## src/rtl/mult_ctrl.sv

```systemverilog
`default_nettype none
// ============================================================================
//  Module   : mult_ctrl
//  Purpose  : Sequencing controller between the execute stage and the
//             multserial serial multiplier. Accepts MULT/MULTU, latches the
//             operands, issues a one-cycle start, waits for the product and
//             commits it to the architectural HI/LO registers. Stalls any
//             HI/LO access or second multiply while a multiply is in flight,
//             handles MTHI/MTLO and aborts via a watchdog if no product
//             arrives in time.
//  Ports    : clk, rst (async, active-low)
//             ex_mult/ex_sgn/ex_a/ex_b       - multiply request from execute
//             ex_mfhi/ex_mflo/ex_mthi/ex_mtlo/ex_wd - HI/LO moves
//             stall (comb), hi, lo, busy, err - pipeline-facing outputs
//             m_st/m_sgn/m_a/m_b             - multserial launch interface
//             m_prod/m_prodv                 - multserial product return
//  Revision : 1.0 - initial release
// ============================================================================
module mult_ctrl #(
  parameter int TIMEOUT = 64
) (
  input  logic        clk,
  input  logic        rst,
  input  logic        ex_mult,
  input  logic        ex_sgn,
  input  logic [31:0] ex_a,
  input  logic [31:0] ex_b,
  input  logic        ex_mfhi,
  input  logic        ex_mflo,
  input  logic        ex_mthi,
  input  logic        ex_mtlo,
  input  logic [31:0] ex_wd,
  output logic        stall,
  output logic [31:0] hi,
  output logic [31:0] lo,
  output logic        busy,
  output logic        err,
  output logic        m_st,
  output logic        m_sgn,
  output logic [31:0] m_a,
  output logic [31:0] m_b,
  input  logic [63:0] m_prod,
  input  logic        m_prodv
);

  // Counter only has to reach TIMEOUT-1.
  localparam int CW = (TIMEOUT > 1) ? $clog2(TIMEOUT) : 1;
  localparam logic [CW-1:0] C_CNT_LAST = CW'(TIMEOUT - 1);

  localparam logic [1:0] S_IDLE   = 2'd0;
  localparam logic [1:0] S_LAUNCH = 2'd1;
  localparam logic [1:0] S_BUSY   = 2'd2;

  logic [1:0]    state_q, state_d;
  logic [CW-1:0] cnt_q,   cnt_d;
  logic [31:0]   hi_q,    hi_d;
  logic [31:0]   lo_q,    lo_d;
  logic [31:0]   m_a_q,   m_a_d;
  logic [31:0]   m_b_q,   m_b_d;
  logic          m_sgn_q, m_sgn_d;
  logic          err_q,   err_d;

  logic          w_cnt_last;
  logic          w_ex_any;

  assign w_cnt_last = (cnt_q == C_CNT_LAST);
  assign w_ex_any   = ex_mult | ex_mfhi | ex_mflo | ex_mthi | ex_mtlo;

  // --------------------------------------------------------------------------
  // State register and datapath registers
  // --------------------------------------------------------------------------
  always_ff @(posedge clk or negedge rst) begin
    if (!rst) begin
      state_q <= S_IDLE;
      cnt_q   <= '0;
      hi_q    <= '0;
      lo_q    <= '0;
      m_a_q   <= '0;
      m_b_q   <= '0;
      m_sgn_q <= 1'b0;
      err_q   <= 1'b0;
    end else begin
      state_q <= state_d;
      cnt_q   <= cnt_d;
      hi_q    <= hi_d;
      lo_q    <= lo_d;
      m_a_q   <= m_a_d;
      m_b_q   <= m_b_d;
      m_sgn_q <= m_sgn_d;
      err_q   <= err_d;
    end
  end

  // --------------------------------------------------------------------------
  // Next-state logic
  // --------------------------------------------------------------------------
  always_comb begin
    state_d = state_q;
    case (state_q)
      S_IDLE:   if (ex_mult) state_d = S_LAUNCH;
      S_LAUNCH: state_d = S_BUSY;
      // A product and a watchdog expiry in the same cycle: the product wins
      // and both paths lead back to IDLE anyway.
      S_BUSY:   if (m_prodv || w_cnt_last) state_d = S_IDLE;
      default:  state_d = S_IDLE;
    endcase
  end

  // --------------------------------------------------------------------------
  // Datapath next-value logic
  // --------------------------------------------------------------------------
  always_comb begin
    cnt_d   = cnt_q;
    hi_d    = hi_q;
    lo_d    = lo_q;
    m_a_d   = m_a_q;
    m_b_d   = m_b_q;
    m_sgn_d = m_sgn_q;
    err_d   = err_q;
    case (state_q)
      S_IDLE: begin
        if (ex_mult) begin
          // Operands stay frozen from here until the next accepted MULT.
          m_a_d   = ex_a;
          m_b_d   = ex_b;
          m_sgn_d = ex_sgn;
        end else begin
          // A move decoded together with a MULT is dropped.
          if (ex_mthi) hi_d = ex_wd;
          if (ex_mtlo) lo_d = ex_wd;
        end
      end
      S_LAUNCH: begin
        // m_prodv is deliberately ignored here: it may still be asserted
        // for the previous product.
        cnt_d = '0;
      end
      S_BUSY: begin
        cnt_d = cnt_q + CW'(1);
        if (m_prodv) begin
          hi_d = m_prod[63:32];
          lo_d = m_prod[31:0];
        end else if (w_cnt_last) begin
          err_d = 1'b1;
        end
      end
      default: ;
    endcase
  end

  // --------------------------------------------------------------------------
  // Output logic
  // --------------------------------------------------------------------------
  always_comb begin
    m_st  = (state_q == S_LAUNCH);
    busy  = (state_q != S_IDLE);
    stall = (state_q != S_IDLE) & w_ex_any;
  end

  assign hi    = hi_q;
  assign lo    = lo_q;
  assign err   = err_q;
  assign m_a   = m_a_q;
  assign m_b   = m_b_q;
  assign m_sgn = m_sgn_q;

endmodule
`default_nettype wire

```

## config.mk

```make
export PLATFORM = ihp-sg13g2
export DESIGN_NAME = mult_ctrl
export DESIGN_NICKNAME = d
export VERILOG_FILES = /design/src/rtl/mult_ctrl.sv
export SDC_FILE = /design/constraint.sdc
export NUM_CORES = 1
export LEC_CHECK = 0
export BUFFER_PORTS_ARGS = -buffer_cell sg13g2_buf_2
export CAP_MARGIN = 20
export CORE_UTILIZATION = 49
export DETAILED_ROUTE_END_ITERATION = 8
export MAX_ROUTING_LAYER = Metal4
export PLACE_DENSITY_LB_ADDON = 0.2
export SETUP_SLACK_MARGIN = 0.5
export SLEW_MARGIN = 20
export SYNTH_ARGS = -nofsm -noshare
export SYNTH_HDL_FRONTEND = slang
export SYNTH_SLANG_ARGS = --single-unit
```

## constraint.sdc

```tcl
create_clock -name clk -period 1.4 [get_ports clk]
set_input_delay 0.28 -clock clk [delete_from_list [all_inputs] [get_ports clk]]
set_output_delay 0.28 -clock clk [all_outputs]
set_load 0.02 [all_outputs]
```

==> results of run 1 <==
## worst max-delay path, delay by kind of cell (launching register included)
family | cells | cell delay [ns]
multiplexers | 2 | 0.36
buffers and inverters | 4 | 0.35
flip-flops | 1 | 0.22
AND/OR/NAND/NOR | 1 | 0.15
## layer usage
layer   up-vias  routed length [µm]  track usage  share of wire
Metal2     2764               22100        0.355           0.60
Metal1     2639                   -            -              -
Metal5        -                   0            -              0
Metal4        0                1070      0.00352          0.029
Metal3      114               13600        0.165           0.37
## per-stage QoR
step	total power, W	cell area [µm²]	utilization
6_report	0.0259	20100	0.872
5_1_grt	0.0267	20100	0.872
4_1_cts	0.0249	19600	0.851
3_5_place_dp	0.0149	14200	0.613
3_3_place_gp	0.0148	14200	0.613
2_1_floorplan	0.0128	11500	-
## cells in the mapped netlist (4+ instances only)
library cell,n
and2_1,4
buf_16,9
buf_2,7
buf_8,8
dfrbpq_1,138
inv_1,6
mux2_1,195
nand3_1,4
nor2b_1,4
o21ai_1,7
## sequential cells by signal (all words and copies together), names as in the netlist
register	count
hi	32
m_b	32
state_q	2
m_sgn	1
cnt_q	6
m_a	32
lo	32
err	1
## area by class of cell
| type | instances | area, µm² | area share |
|---|---|---|---|
| inverter | 6 | 36.3 | 0.00180 |
| multi-input combinational | 237 | 3970 | 0.197 |
| clock buffer | 49 | 1500 | 0.0748 |
| sequential | 138 | 7000 | 0.348 |
| timing repair buffer | 501 | 7550 | 0.375 |
| clock inverter | 10 | 54.4 | 0.00271 |
## cell families (layout without fill, tap and decap cells)
family,count (synthesis),count (layout),synth area share
multiplexers,195,195,0.309
flip-flops,138,138,0.590
buffers and inverters,33,566,0.0643
AND/OR/NAND/NOR,31,31,0.0283
AO/OA/AOI/OAI,11,11,0.00902
## worst max path at each step
stage | start | to | slack, ns | cells after the start
final | state_q[1]$_DFFE_PN0P_ | lo[11]$_DFFE_PN0P_ | 0.18 | 7
after global routing | state_q[1]$_DFFE_PN0P_ | lo[11]$_DFFE_PN0P_ | 0.12 | 7
after CTS | state_q[1]$_DFFE_PN0P_ | m_st | 0.23 | 4
after detailed placement | ex_mult | lo[11]$_DFFE_PN0P_ | 0.09 | 6
after global placement | ex_mult | lo[9]$_DFFE_PN0P_ | 0.1 | 6
after floorplan | ex_mult | hi[10]$_DFFE_PN0P_ | 0.43 | 5
## power breakdown
group          internal, W  switching [W]
logic              0.00756        0.00384
registers          0.00835        0.00121
clock network      0.00341        0.00157
total               0.0193        0.00661
## timing repair
| item | CTS | global route |
|---|---|---|
| pin swaps | 4 | 3 |
| setup buffers | 95 | 44 |
| hold buffers | 0 | 0 |
| setup endpoints to repair | 259 | 269 |
| gates cloned | 0 | 0 |
| resized for setup | 350 | 15 |
==> impl_metrics.env, run 1 <==
export IMPL_holdCritStartpoint="ex_b[14]"
export IMPL_vias=5517
export IMPL_layout_common_cells="mux2_1, buf_8, buf_2"
export IMPL_antenna_cells=0
export IMPL_cts_buffers=49
export IMPL_cts_tree="built"
export IMPL_worst_hold_slack_ns=0.111
export IMPL_ys_seq_elements=138
export IMPL_violations="max-fanout violations"
export IMPL_worst_setup_path_type="flip-flop to flip-flop"
export IMPL_hpwl_um=21600
export IMPL_r2r_end="lo[11]$_DFFE_PN0P_"
export IMPL_layout_commonest_cell="mux2_1"
export IMPL_min_to="m_b[14]$_DFFE_PN0P_"
export IMPL_synth_largest_area_cell="dfrbpq_1"
export IMPL_syn_avg_cell_area_um2=28.1
export IMPL_final_min_clock_period_ns=1.22
export IMPL_ff2ff_path_depth=7
export IMPL_final_hold_viol_count=0
export IMPL_rsz0062_at_grt="true"
export IMPL_ir_drop_uv=20800
export IMPL_wl_um=36800
export IMPL_fmax_ghz=0.818
export IMPL_placementRows=40
export IMPL_die_area_mm2=0.0353
export IMPL_synthTopCellsByArea="dfrbpq_1, mux2_1, buf_16"
export IMPL_holdCritPathClass="input port to flip-flop"
export IMPL_clockBufferDepth=3
export IMPL_drc_errors=0
export IMPL_port_buffers=301
export IMPL_crit_chain="buf_1, nor2b_2, buf_8, buf_16, buf_8, mux2_1, mux2_1"
export IMPL_detail_route_wl_per_cell_um=39.1
export IMPL_fin_nets=1102
export IMPL_cpMaxStageDelayCell="dfrbpq_2"
export IMPL_netlist_instances=408
export IMPL_grt_pass1_wl_um=48900
export IMPL_final_cells=941
export IMPL_ys_warn_count=1
export IMPL_final_max_slew_viol_count=0
export IMPL_fin_skew_ns=0.0105
export IMPL_dp_cells=743
export IMPL_p_leak_nw=489
export IMPL_yosysSeqAreaShare=0.590
export IMPL_root_buffer="buf_8"
export IMPL_clk_pin_slew_ns=0.03
export IMPL_synth_net_count=577
export IMPL_cts_sinks=138
export IMPL_tap_cells=0
export IMPL_required_ns=1.63
export IMPL_crit_path_max_fanout=5
export IMPL_cp_slowest_stage_delay_ns=0.22
export IMPL_die_h_um=188
export IMPL_die_w_um=188
export IMPL_reg2reg_slack_ns=0.18
export IMPL_gr_total_overflow=0
export IMPL_cp_start_kind="flip-flop"
export IMPL_cts_max_level=5
export IMPL_synth_top_area_frac=0.590
export IMPL_initial_core_util=0.497
export IMPL_p_per_area_mw_per_mm2=1290
export IMPL_dp_slack_ns=0.0884
export IMPL_drv_cap=0
export IMPL_drive_gt1_frac=0.587
export IMPL_worstMarginPinSlew_ns=0.249
export IMPL_cp_end_kind="flip-flop"
export IMPL_fanout_violations=1
export IMPL_whs_path_depth=2
export IMPL_place_congestion=0.771
export IMPL_ioPinCount=302
export IMPL_final_setup_tns_ns=0
export IMPL_synthFlopType="dfrbpq_1"
export IMPL_setup_slack_ns=0.177
export IMPL_finalCritPeriodShare=0.873
export IMPL_ant_nets=0
export IMPL_antenna_found_initial=0
export IMPL_drt_iter0_drc=393
export IMPL_status="finished with violations"
export IMPL_r2r_start="state_q[1]$_DFFE_PN0P_"
export IMPL_grt_pass1_vias=5739
export IMPL_synth_distinct_cells=26
export IMPL_first_pass_iters=4
export IMPL_clk_latency_ns=0.37
export IMPL_syn_area_mm2=0.0115
export IMPL_core_area_mm2=0.0231
export IMPL_relSlewSlack=0.901
export IMPL_setup_viol=0
export IMPL_grt_max_degree=17
export IMPL_grt_usage=0.173
export IMPL_vias_per_cell=5.86
export IMPL_fillers=582
export IMPL_syn2layout_area_growth_pct=75.5
export IMPL_cp_arrival_ns=1.45
No activity file was read; power rests on OpenSTA's default activity.
==> run 2: changes to the inputs <==
Settings changed: CORE_UTILIZATION 49 to 40, HOLD_SLACK_MARGIN from default to 0.06, SETUP_SLACK_MARGIN 0.5 to 0.15.
==> run 2 against run 1 <==
The run still ends with max-fanout violations unresolved. Die area rose by 18%. Worst hold slack got worse by 0.0015 ns. Clock power decreased by 3%. First-iteration DRC count down 57%. Global-route usage down 5.6 points. Clock-buffer cell count stayed put. Routed wire length shrank 26%. Critical path depth decreased by 3. Total power down 24%. Combinational power decreased by 46%. Highest routed layer unchanged. Register-to-register slack improved by 0.06 ns. Fmax up 2.0%.
==> impl_metrics.env, run 2 (synthesis gave the netlist of run 1 again) <==
export IMPL_grt_usage=0.117
export IMPL_rsz0062_at_grt="true"
export IMPL_ioPinCount=302
export IMPL_path_buf_inv=3
export IMPL_p_leak_nw=916
export IMPL_grt_pass1_vias=5077
export IMPL_first_pass_iters=4
export IMPL_core_area_mm2=0.0281
export IMPL_clk_latency_ns=0.36
export IMPL_place_congestion=0.697
export IMPL_p_int_w=0.0146
export IMPL_crit_path_max_fanout=8
export IMPL_final_cells=808
export IMPL_worst_setup_path_type="flip-flop to output pin"
export IMPL_cpLargestDelayFamily="buffers and inverters"
export IMPL_die_h_um=204
export IMPL_wl_um=27300
export IMPL_fillers=1464
export IMPL_gr_total_overflow=0
export IMPL_die_area_mm2=0.0417
export IMPL_detail_route_wl_per_cell_um=33.8
export IMPL_relSlewSlack=0.898
export IMPL_fin_skew_ns=0.00481
export IMPL_initial_core_util=0.408
export IMPL_power_frac_clock=0.245
export IMPL_cts_buffers=49
export IMPL_cts_max_level=5
export IMPL_worstMarginPinSlew_ns=0.255
export IMPL_combPwrFrac=0.313
export IMPL_p_seq_frac=0.442
export IMPL_tap_cells=0
export IMPL_holdCritPathClass="input port to flip-flop"
export IMPL_antenna_found_initial=0
export IMPL_switching_share=0.254
export IMPL_cp_arrival_ns=0.92
export IMPL_dp_cells=746
export IMPL_drc_errors=0
export IMPL_grt_pass1_wl_um=39300
export IMPL_finalCritPeriodShare=0.856
export IMPL_antenna_cells=0
export IMPL_cts_sinks=138
export IMPL_placementRows=44
export IMPL_crit_chain="buf_4, nand2b_2, inv_1, buf_2"
export IMPL_status="finished with violations"
export IMPL_root_buffer="buf_8"
export IMPL_grt_max_degree=17
export IMPL_drive_gt1_frac=0.474
export IMPL_clockBufferDepth=3
export IMPL_drt_iter0_drc=169
export IMPL_setup_viol=0
export IMPL_fin_nets=969
export IMPL_layout_common_cells="buf_2, mux2_1, dfrbpq_1"
export IMPL_layout_commonest_cell="buf_2"
export IMPL_cp_start_kind="flip-flop"
export IMPL_ant_nets=0
export IMPL_cts_tree="built"
export IMPL_cpMaxStageDelayCell="dfrbpq_2"
export IMPL_worst_hold_slack_ns=0.109
export IMPL_drv_cap=0
export IMPL_port_buffers=301
export IMPL_vias=4469
export IMPL_final_max_slew_viol_count=0
export IMPL_die_w_um=204
export IMPL_syn2layout_area_growth_pct=36.8
export IMPL_cp_slowest_stage_delay_ns=0.21
export IMPL_fanout_violations=1
export IMPL_p_per_area_mw_per_mm2=1250
export IMPL_violations="max-fanout violations"
export IMPL_final_setup_tns_ns=0
export IMPL_fmax_ghz=0.834
export IMPL_clk_pin_slew_ns=0.03
export IMPL_vias_per_cell=5.53
export IMPL_final_min_clock_period_ns=1.20
export IMPL_final_hold_viol_count=0
export IMPL_required_ns=1.12
export IMPL_ir_drop_uv=13100
export IMPL_power_switching_w=0.00498
export IMPL_cts_hold_buf=0
export IMPL_cp_end_kind="output pin"
export IMPL_hpwl_um=22300
==> run 2: cell count changes in the layout (fill, tap and decap cells not counted), sizes merged <==
cell | previous run | this run
buf | 550 | 417
==> run 2: worst reg2reg max path: cells and delay by family (launching register included) <==
kind          cells  stage delay [ns]
buf+inv           3             0.37
flops             1             0.20
mux               2             0.34
simple gates      1             0.12
==> run 2: stage by stage <==
step | util | cell area, µm² | total power, W | worst slack [ns]
2_1_floorplan | - | 11500 | 0.0128 | 0.386
3_3_place_gp | 0.501 | 14100 | 0.0148 | 0.181
3_5_place_dp | 0.501 | 14100 | 0.0149 | 0.128
4_1_cts | 0.557 | 15700 | 0.0198 | 0.134
5_1_grt | 0.558 | 15700 | 0.0204 | 0.131
6_report | 0.558 | 15700 | 0.0196 | 0.201
==> run 2: routing by layer <==
metal,vias to the layer above,GRT usage,wire (µm)
Metal2,2074,0.219,15900
Metal1,2364,-,-
Metal5,-,-,0
Metal3,31,0.128,11200
Metal4,0,0.000746,173
==> run 2: layout make-up <==
type                    count  area [µm²]  share of cell area
inverters                   6        32.7             0.00208
clock inverters            10        54.4             0.00347
clock buffers              49        1500              0.0959
flip-flops and latches    138        6760               0.431
multi-input cells         237        3970               0.253
repair buffers            368        3370               0.215
==> run 2: final timing paths <==
check / from / endpoint / slack, ns / cells past startpoint
setup / recovery: state_q[1]$_DFFE_PN0P_ / m_st / 0.20 / 4
hold / removal: ex_a[19] / m_a[19]$_DFFE_PN0P_ / 0.11 / 2
setup reg to reg: state_q[0]$_DFFE_PN0P_ / lo[25]$_DFFE_PN0P_ / 0.24 / 6
hold reg to reg: err$_DFFE_PN0P_ / err$_DFFE_PN0P_ / 0.29 / 1
max in group asynchronous: rst / lo[12]$_DFFE_PN0P_ / 0.63 / 4
min in group asynchronous: rst / hi[29]$_DFFE_PN0P_ / 0.31 / 2
==> run 2: power groups by stage <==
stage | Clock (W) | Sequential (W) | Combinational, W
after floorplan | 0 | 0.00960 | 0.00323
after global placement | 0 | 0.00869 | 0.00606
after detailed placement | 0 | 0.00871 | 0.00615
after CTS | 0.00487 | 0.00870 | 0.00619
after global routing | 0.00507 | 0.00884 | 0.00651
final | 0.00481 | 0.00867 | 0.00613
==> run 2: what timing repair did <==
item / in CTS / in global routing
setup endpoints to repair: 3 / 5
setup buffers: 1 / 2
pin swaps: 0 / 1
resized for setup: 3 / 3
==> run 3: changes to the inputs <==
--- a/constraint.sdc
+++ b/constraint.sdc
@@ -3,2 +3,2 @@
 set_output_delay 0.28 -clock clk [all_outputs]
-set_load 0.02 [all_outputs]
+set_load 0.05 [all_outputs]
==> run 3 against run 2 <==
The run still ends with max-fanout violations unresolved. Worst hold slack is essentially flat. Via count shrank 0.11%. Die area is the same. Clock skew is essentially flat. Total power grew 11%. Non-clock buffer count grew 1. Final area grew 0.31%. First-iteration DRC count grew 1.8%.
==> impl_metrics.env, run 3 (synthesis gave the netlist of run 1 again) <==
export IMPL_status="finished with violations"
export IMPL_violations="max-fanout violations"
export IMPL_cp_end_kind="output pin"
export IMPL_vias=4464
export IMPL_ioPinCount=302
export IMPL_fmax_ghz=0.840
export IMPL_die_area_mm2=0.0417
export IMPL_placementRows=44
export IMPL_p_seq_frac=0.398
export IMPL_finalCritPeriodShare=0.851
export IMPL_antenna_cells=0
export IMPL_vias_per_cell=5.52
export IMPL_holdCritPathClass="input port to flip-flop"
export IMPL_final_hold_viol_count=0
export IMPL_drc_errors=0
export IMPL_crit_path_max_fanout=8
export IMPL_power_frac_clock=0.221
export IMPL_clockBufferDepth=3
export IMPL_post_route_util=0.560
export IMPL_relSlewSlack=0.898
export IMPL_final_setup_tns_ns=0
export IMPL_clk_latency_ns=0.36
export IMPL_syn2layout_area_growth_pct=37.3
export IMPL_antenna_found_initial=0
export IMPL_die_w_um=204
export IMPL_first_pass_iters=4
export IMPL_layout_common_cells="buf_2, mux2_1, dfrbpq_1"
export IMPL_cts_hold_buf=0
export IMPL_worst_setup_path_type="flip-flop to output pin"
export IMPL_fillers=1456
export IMPL_switching_share=0.323
export IMPL_clk_pin_slew_ns=0.03
export IMPL_initial_core_util=0.408
export IMPL_ir_drop_uv=14200
export IMPL_cp_start_kind="flip-flop"
export IMPL_cp_arrival_ns=0.91
export IMPL_grt_max_degree=17
export IMPL_rsz0062_at_grt="false"
export IMPL_grt_usage=0.117
export IMPL_cts_sinks=138
export IMPL_detail_route_wl_per_cell_um=33.8
export IMPL_cts_tree="built"
export IMPL_p_leak_nw=916
export IMPL_fin_skew_ns=0.00470
export IMPL_ant_nets=0
export IMPL_cts_buffers=49
export IMPL_cts_max_level=5
export IMPL_drive_gt1_frac=0.476
export IMPL_drt_iter0_drc=172
export IMPL_place_congestion=0.697
export IMPL_grt_pass1_vias=5081
export IMPL_power_switching_w=0.00704
export IMPL_p_int_w=0.0147
export IMPL_combPwrFrac=0.380
export IMPL_tap_cells=0
export IMPL_place_area_mm2=0.0141
export IMPL_final_area_mm2=0.0157
export IMPL_required_ns=1.12
export IMPL_port_buffers=301
export IMPL_wl_um=27300
export IMPL_fanout_violations=1
export IMPL_worstMarginPinSlew_ns=0.255
export IMPL_final_min_clock_period_ns=1.19
export IMPL_gr_total_overflow=0
export IMPL_core_area_mm2=0.0281
export IMPL_hpwl_um=22300
export IMPL_p_per_area_mw_per_mm2=1380
export IMPL_layout_commonest_cell="buf_2"
export IMPL_final_max_slew_viol_count=0
export IMPL_root_buffer="buf_8"
export IMPL_fin_nets=970
export IMPL_grt_pass1_wl_um=39400
export IMPL_setup_viol=0
export IMPL_die_h_um=204
export IMPL_drv_cap=0
## run 3: changes by cell type in the layout (fill, tap and decap cells not counted), sizes merged
cell / previous run / this run
buf: 417 / 418
## run 3: per-layer routing
layer | wire [µm] | vias up | part of all wire | track usage
Metal1 | - | 2367 | - | -
Metal2 | 16000 | 2075 | 0.58 | 0.220
Metal3 | 11200 | 22 | 0.41 | 0.128
Metal4 | 146 | 0 | 0.0053 | 0.000746
Metal5 | 0 | - | 0 | -
## run 3: final cells by class
cell class	count	area (µm²)	share of cell area
Sequential cell	138	6760	0.430
Multi-Input combinational cell	237	3970	0.252
Timing Repair Buffer	369	3410	0.217
Clock buffer	49	1500	0.0956
Clock inverter	10	54.4	0.00346
Inverter	6	34.5	0.00219
## run 3: power groups by stage
| stage | clock network [W] | logic [W] | registers [W] |
|---|---|---|---|
| after floorplan | 0 | 0.00327 | 0.0116 |
| after global placement | 0 | 0.00814 | 0.00869 |
| after detailed placement | 0 | 0.00823 | 0.00871 |
| after CTS | 0.00487 | 0.00835 | 0.00870 |
| after global routing | 0.00507 | 0.00866 | 0.00884 |
| final | 0.00482 | 0.00828 | 0.00866 |
## run 3: timing repair
item | CTS | global route
setup endpoints to repair | 3 | 11
resized for setup | 9 | 2
pin swaps | 0 | 1
setup buffers | 2 | 2
## run 3: final timing paths
| check | start | endpoint | slack, ns | cells past startpoint |
|---|---|---|---|---|
| setup / recovery | state_q[1]$_DFFE_PN0P_ | m_st | 0.21 | 4 |
| hold / removal | ex_a[19] | m_a[19]$_DFFE_PN0P_ | 0.11 | 2 |
| setup reg to reg | state_q[0]$_DFFE_PN0P_ | hi[13]$_DFFE_PN0P_ | 0.21 | 6 |
| hold reg to reg | err$_DFFE_PN0P_ | err$_DFFE_PN0P_ | 0.29 | 1 |
| max in group asynchronous | rst | lo[12]$_DFFE_PN0P_ | 0.64 | 4 |
| min in group asynchronous | rst | hi[29]$_DFFE_PN0P_ | 0.31 | 2 |
## run 3: through the flow
stage / setup WS, ns / hold WS, ns / cells / total power [W]
6_report: 0.209 / 0.109 / 809 / 0.0218
5_1_grt: 0.149 / 0.0733 / 809 / 0.0226
4_1_cts: 0.164 / 0.0853 / 807 / 0.0219
3_5_place_dp: 0.128 / 0.281 / 746 / 0.0169
3_3_place_gp: 0.181 / 0.272 / 744 / 0.0168
2_1_floorplan: 0.384 / 0.287 / 408 / 0.0149
## run 3: worst max-delay path, stage by stage, from the launching register on
cell and delay [ns]:
dfrbpq_2 0.21, buf_8 0.09, nand2b_2 0.12, inv_2 0.04, buf_8 0.08
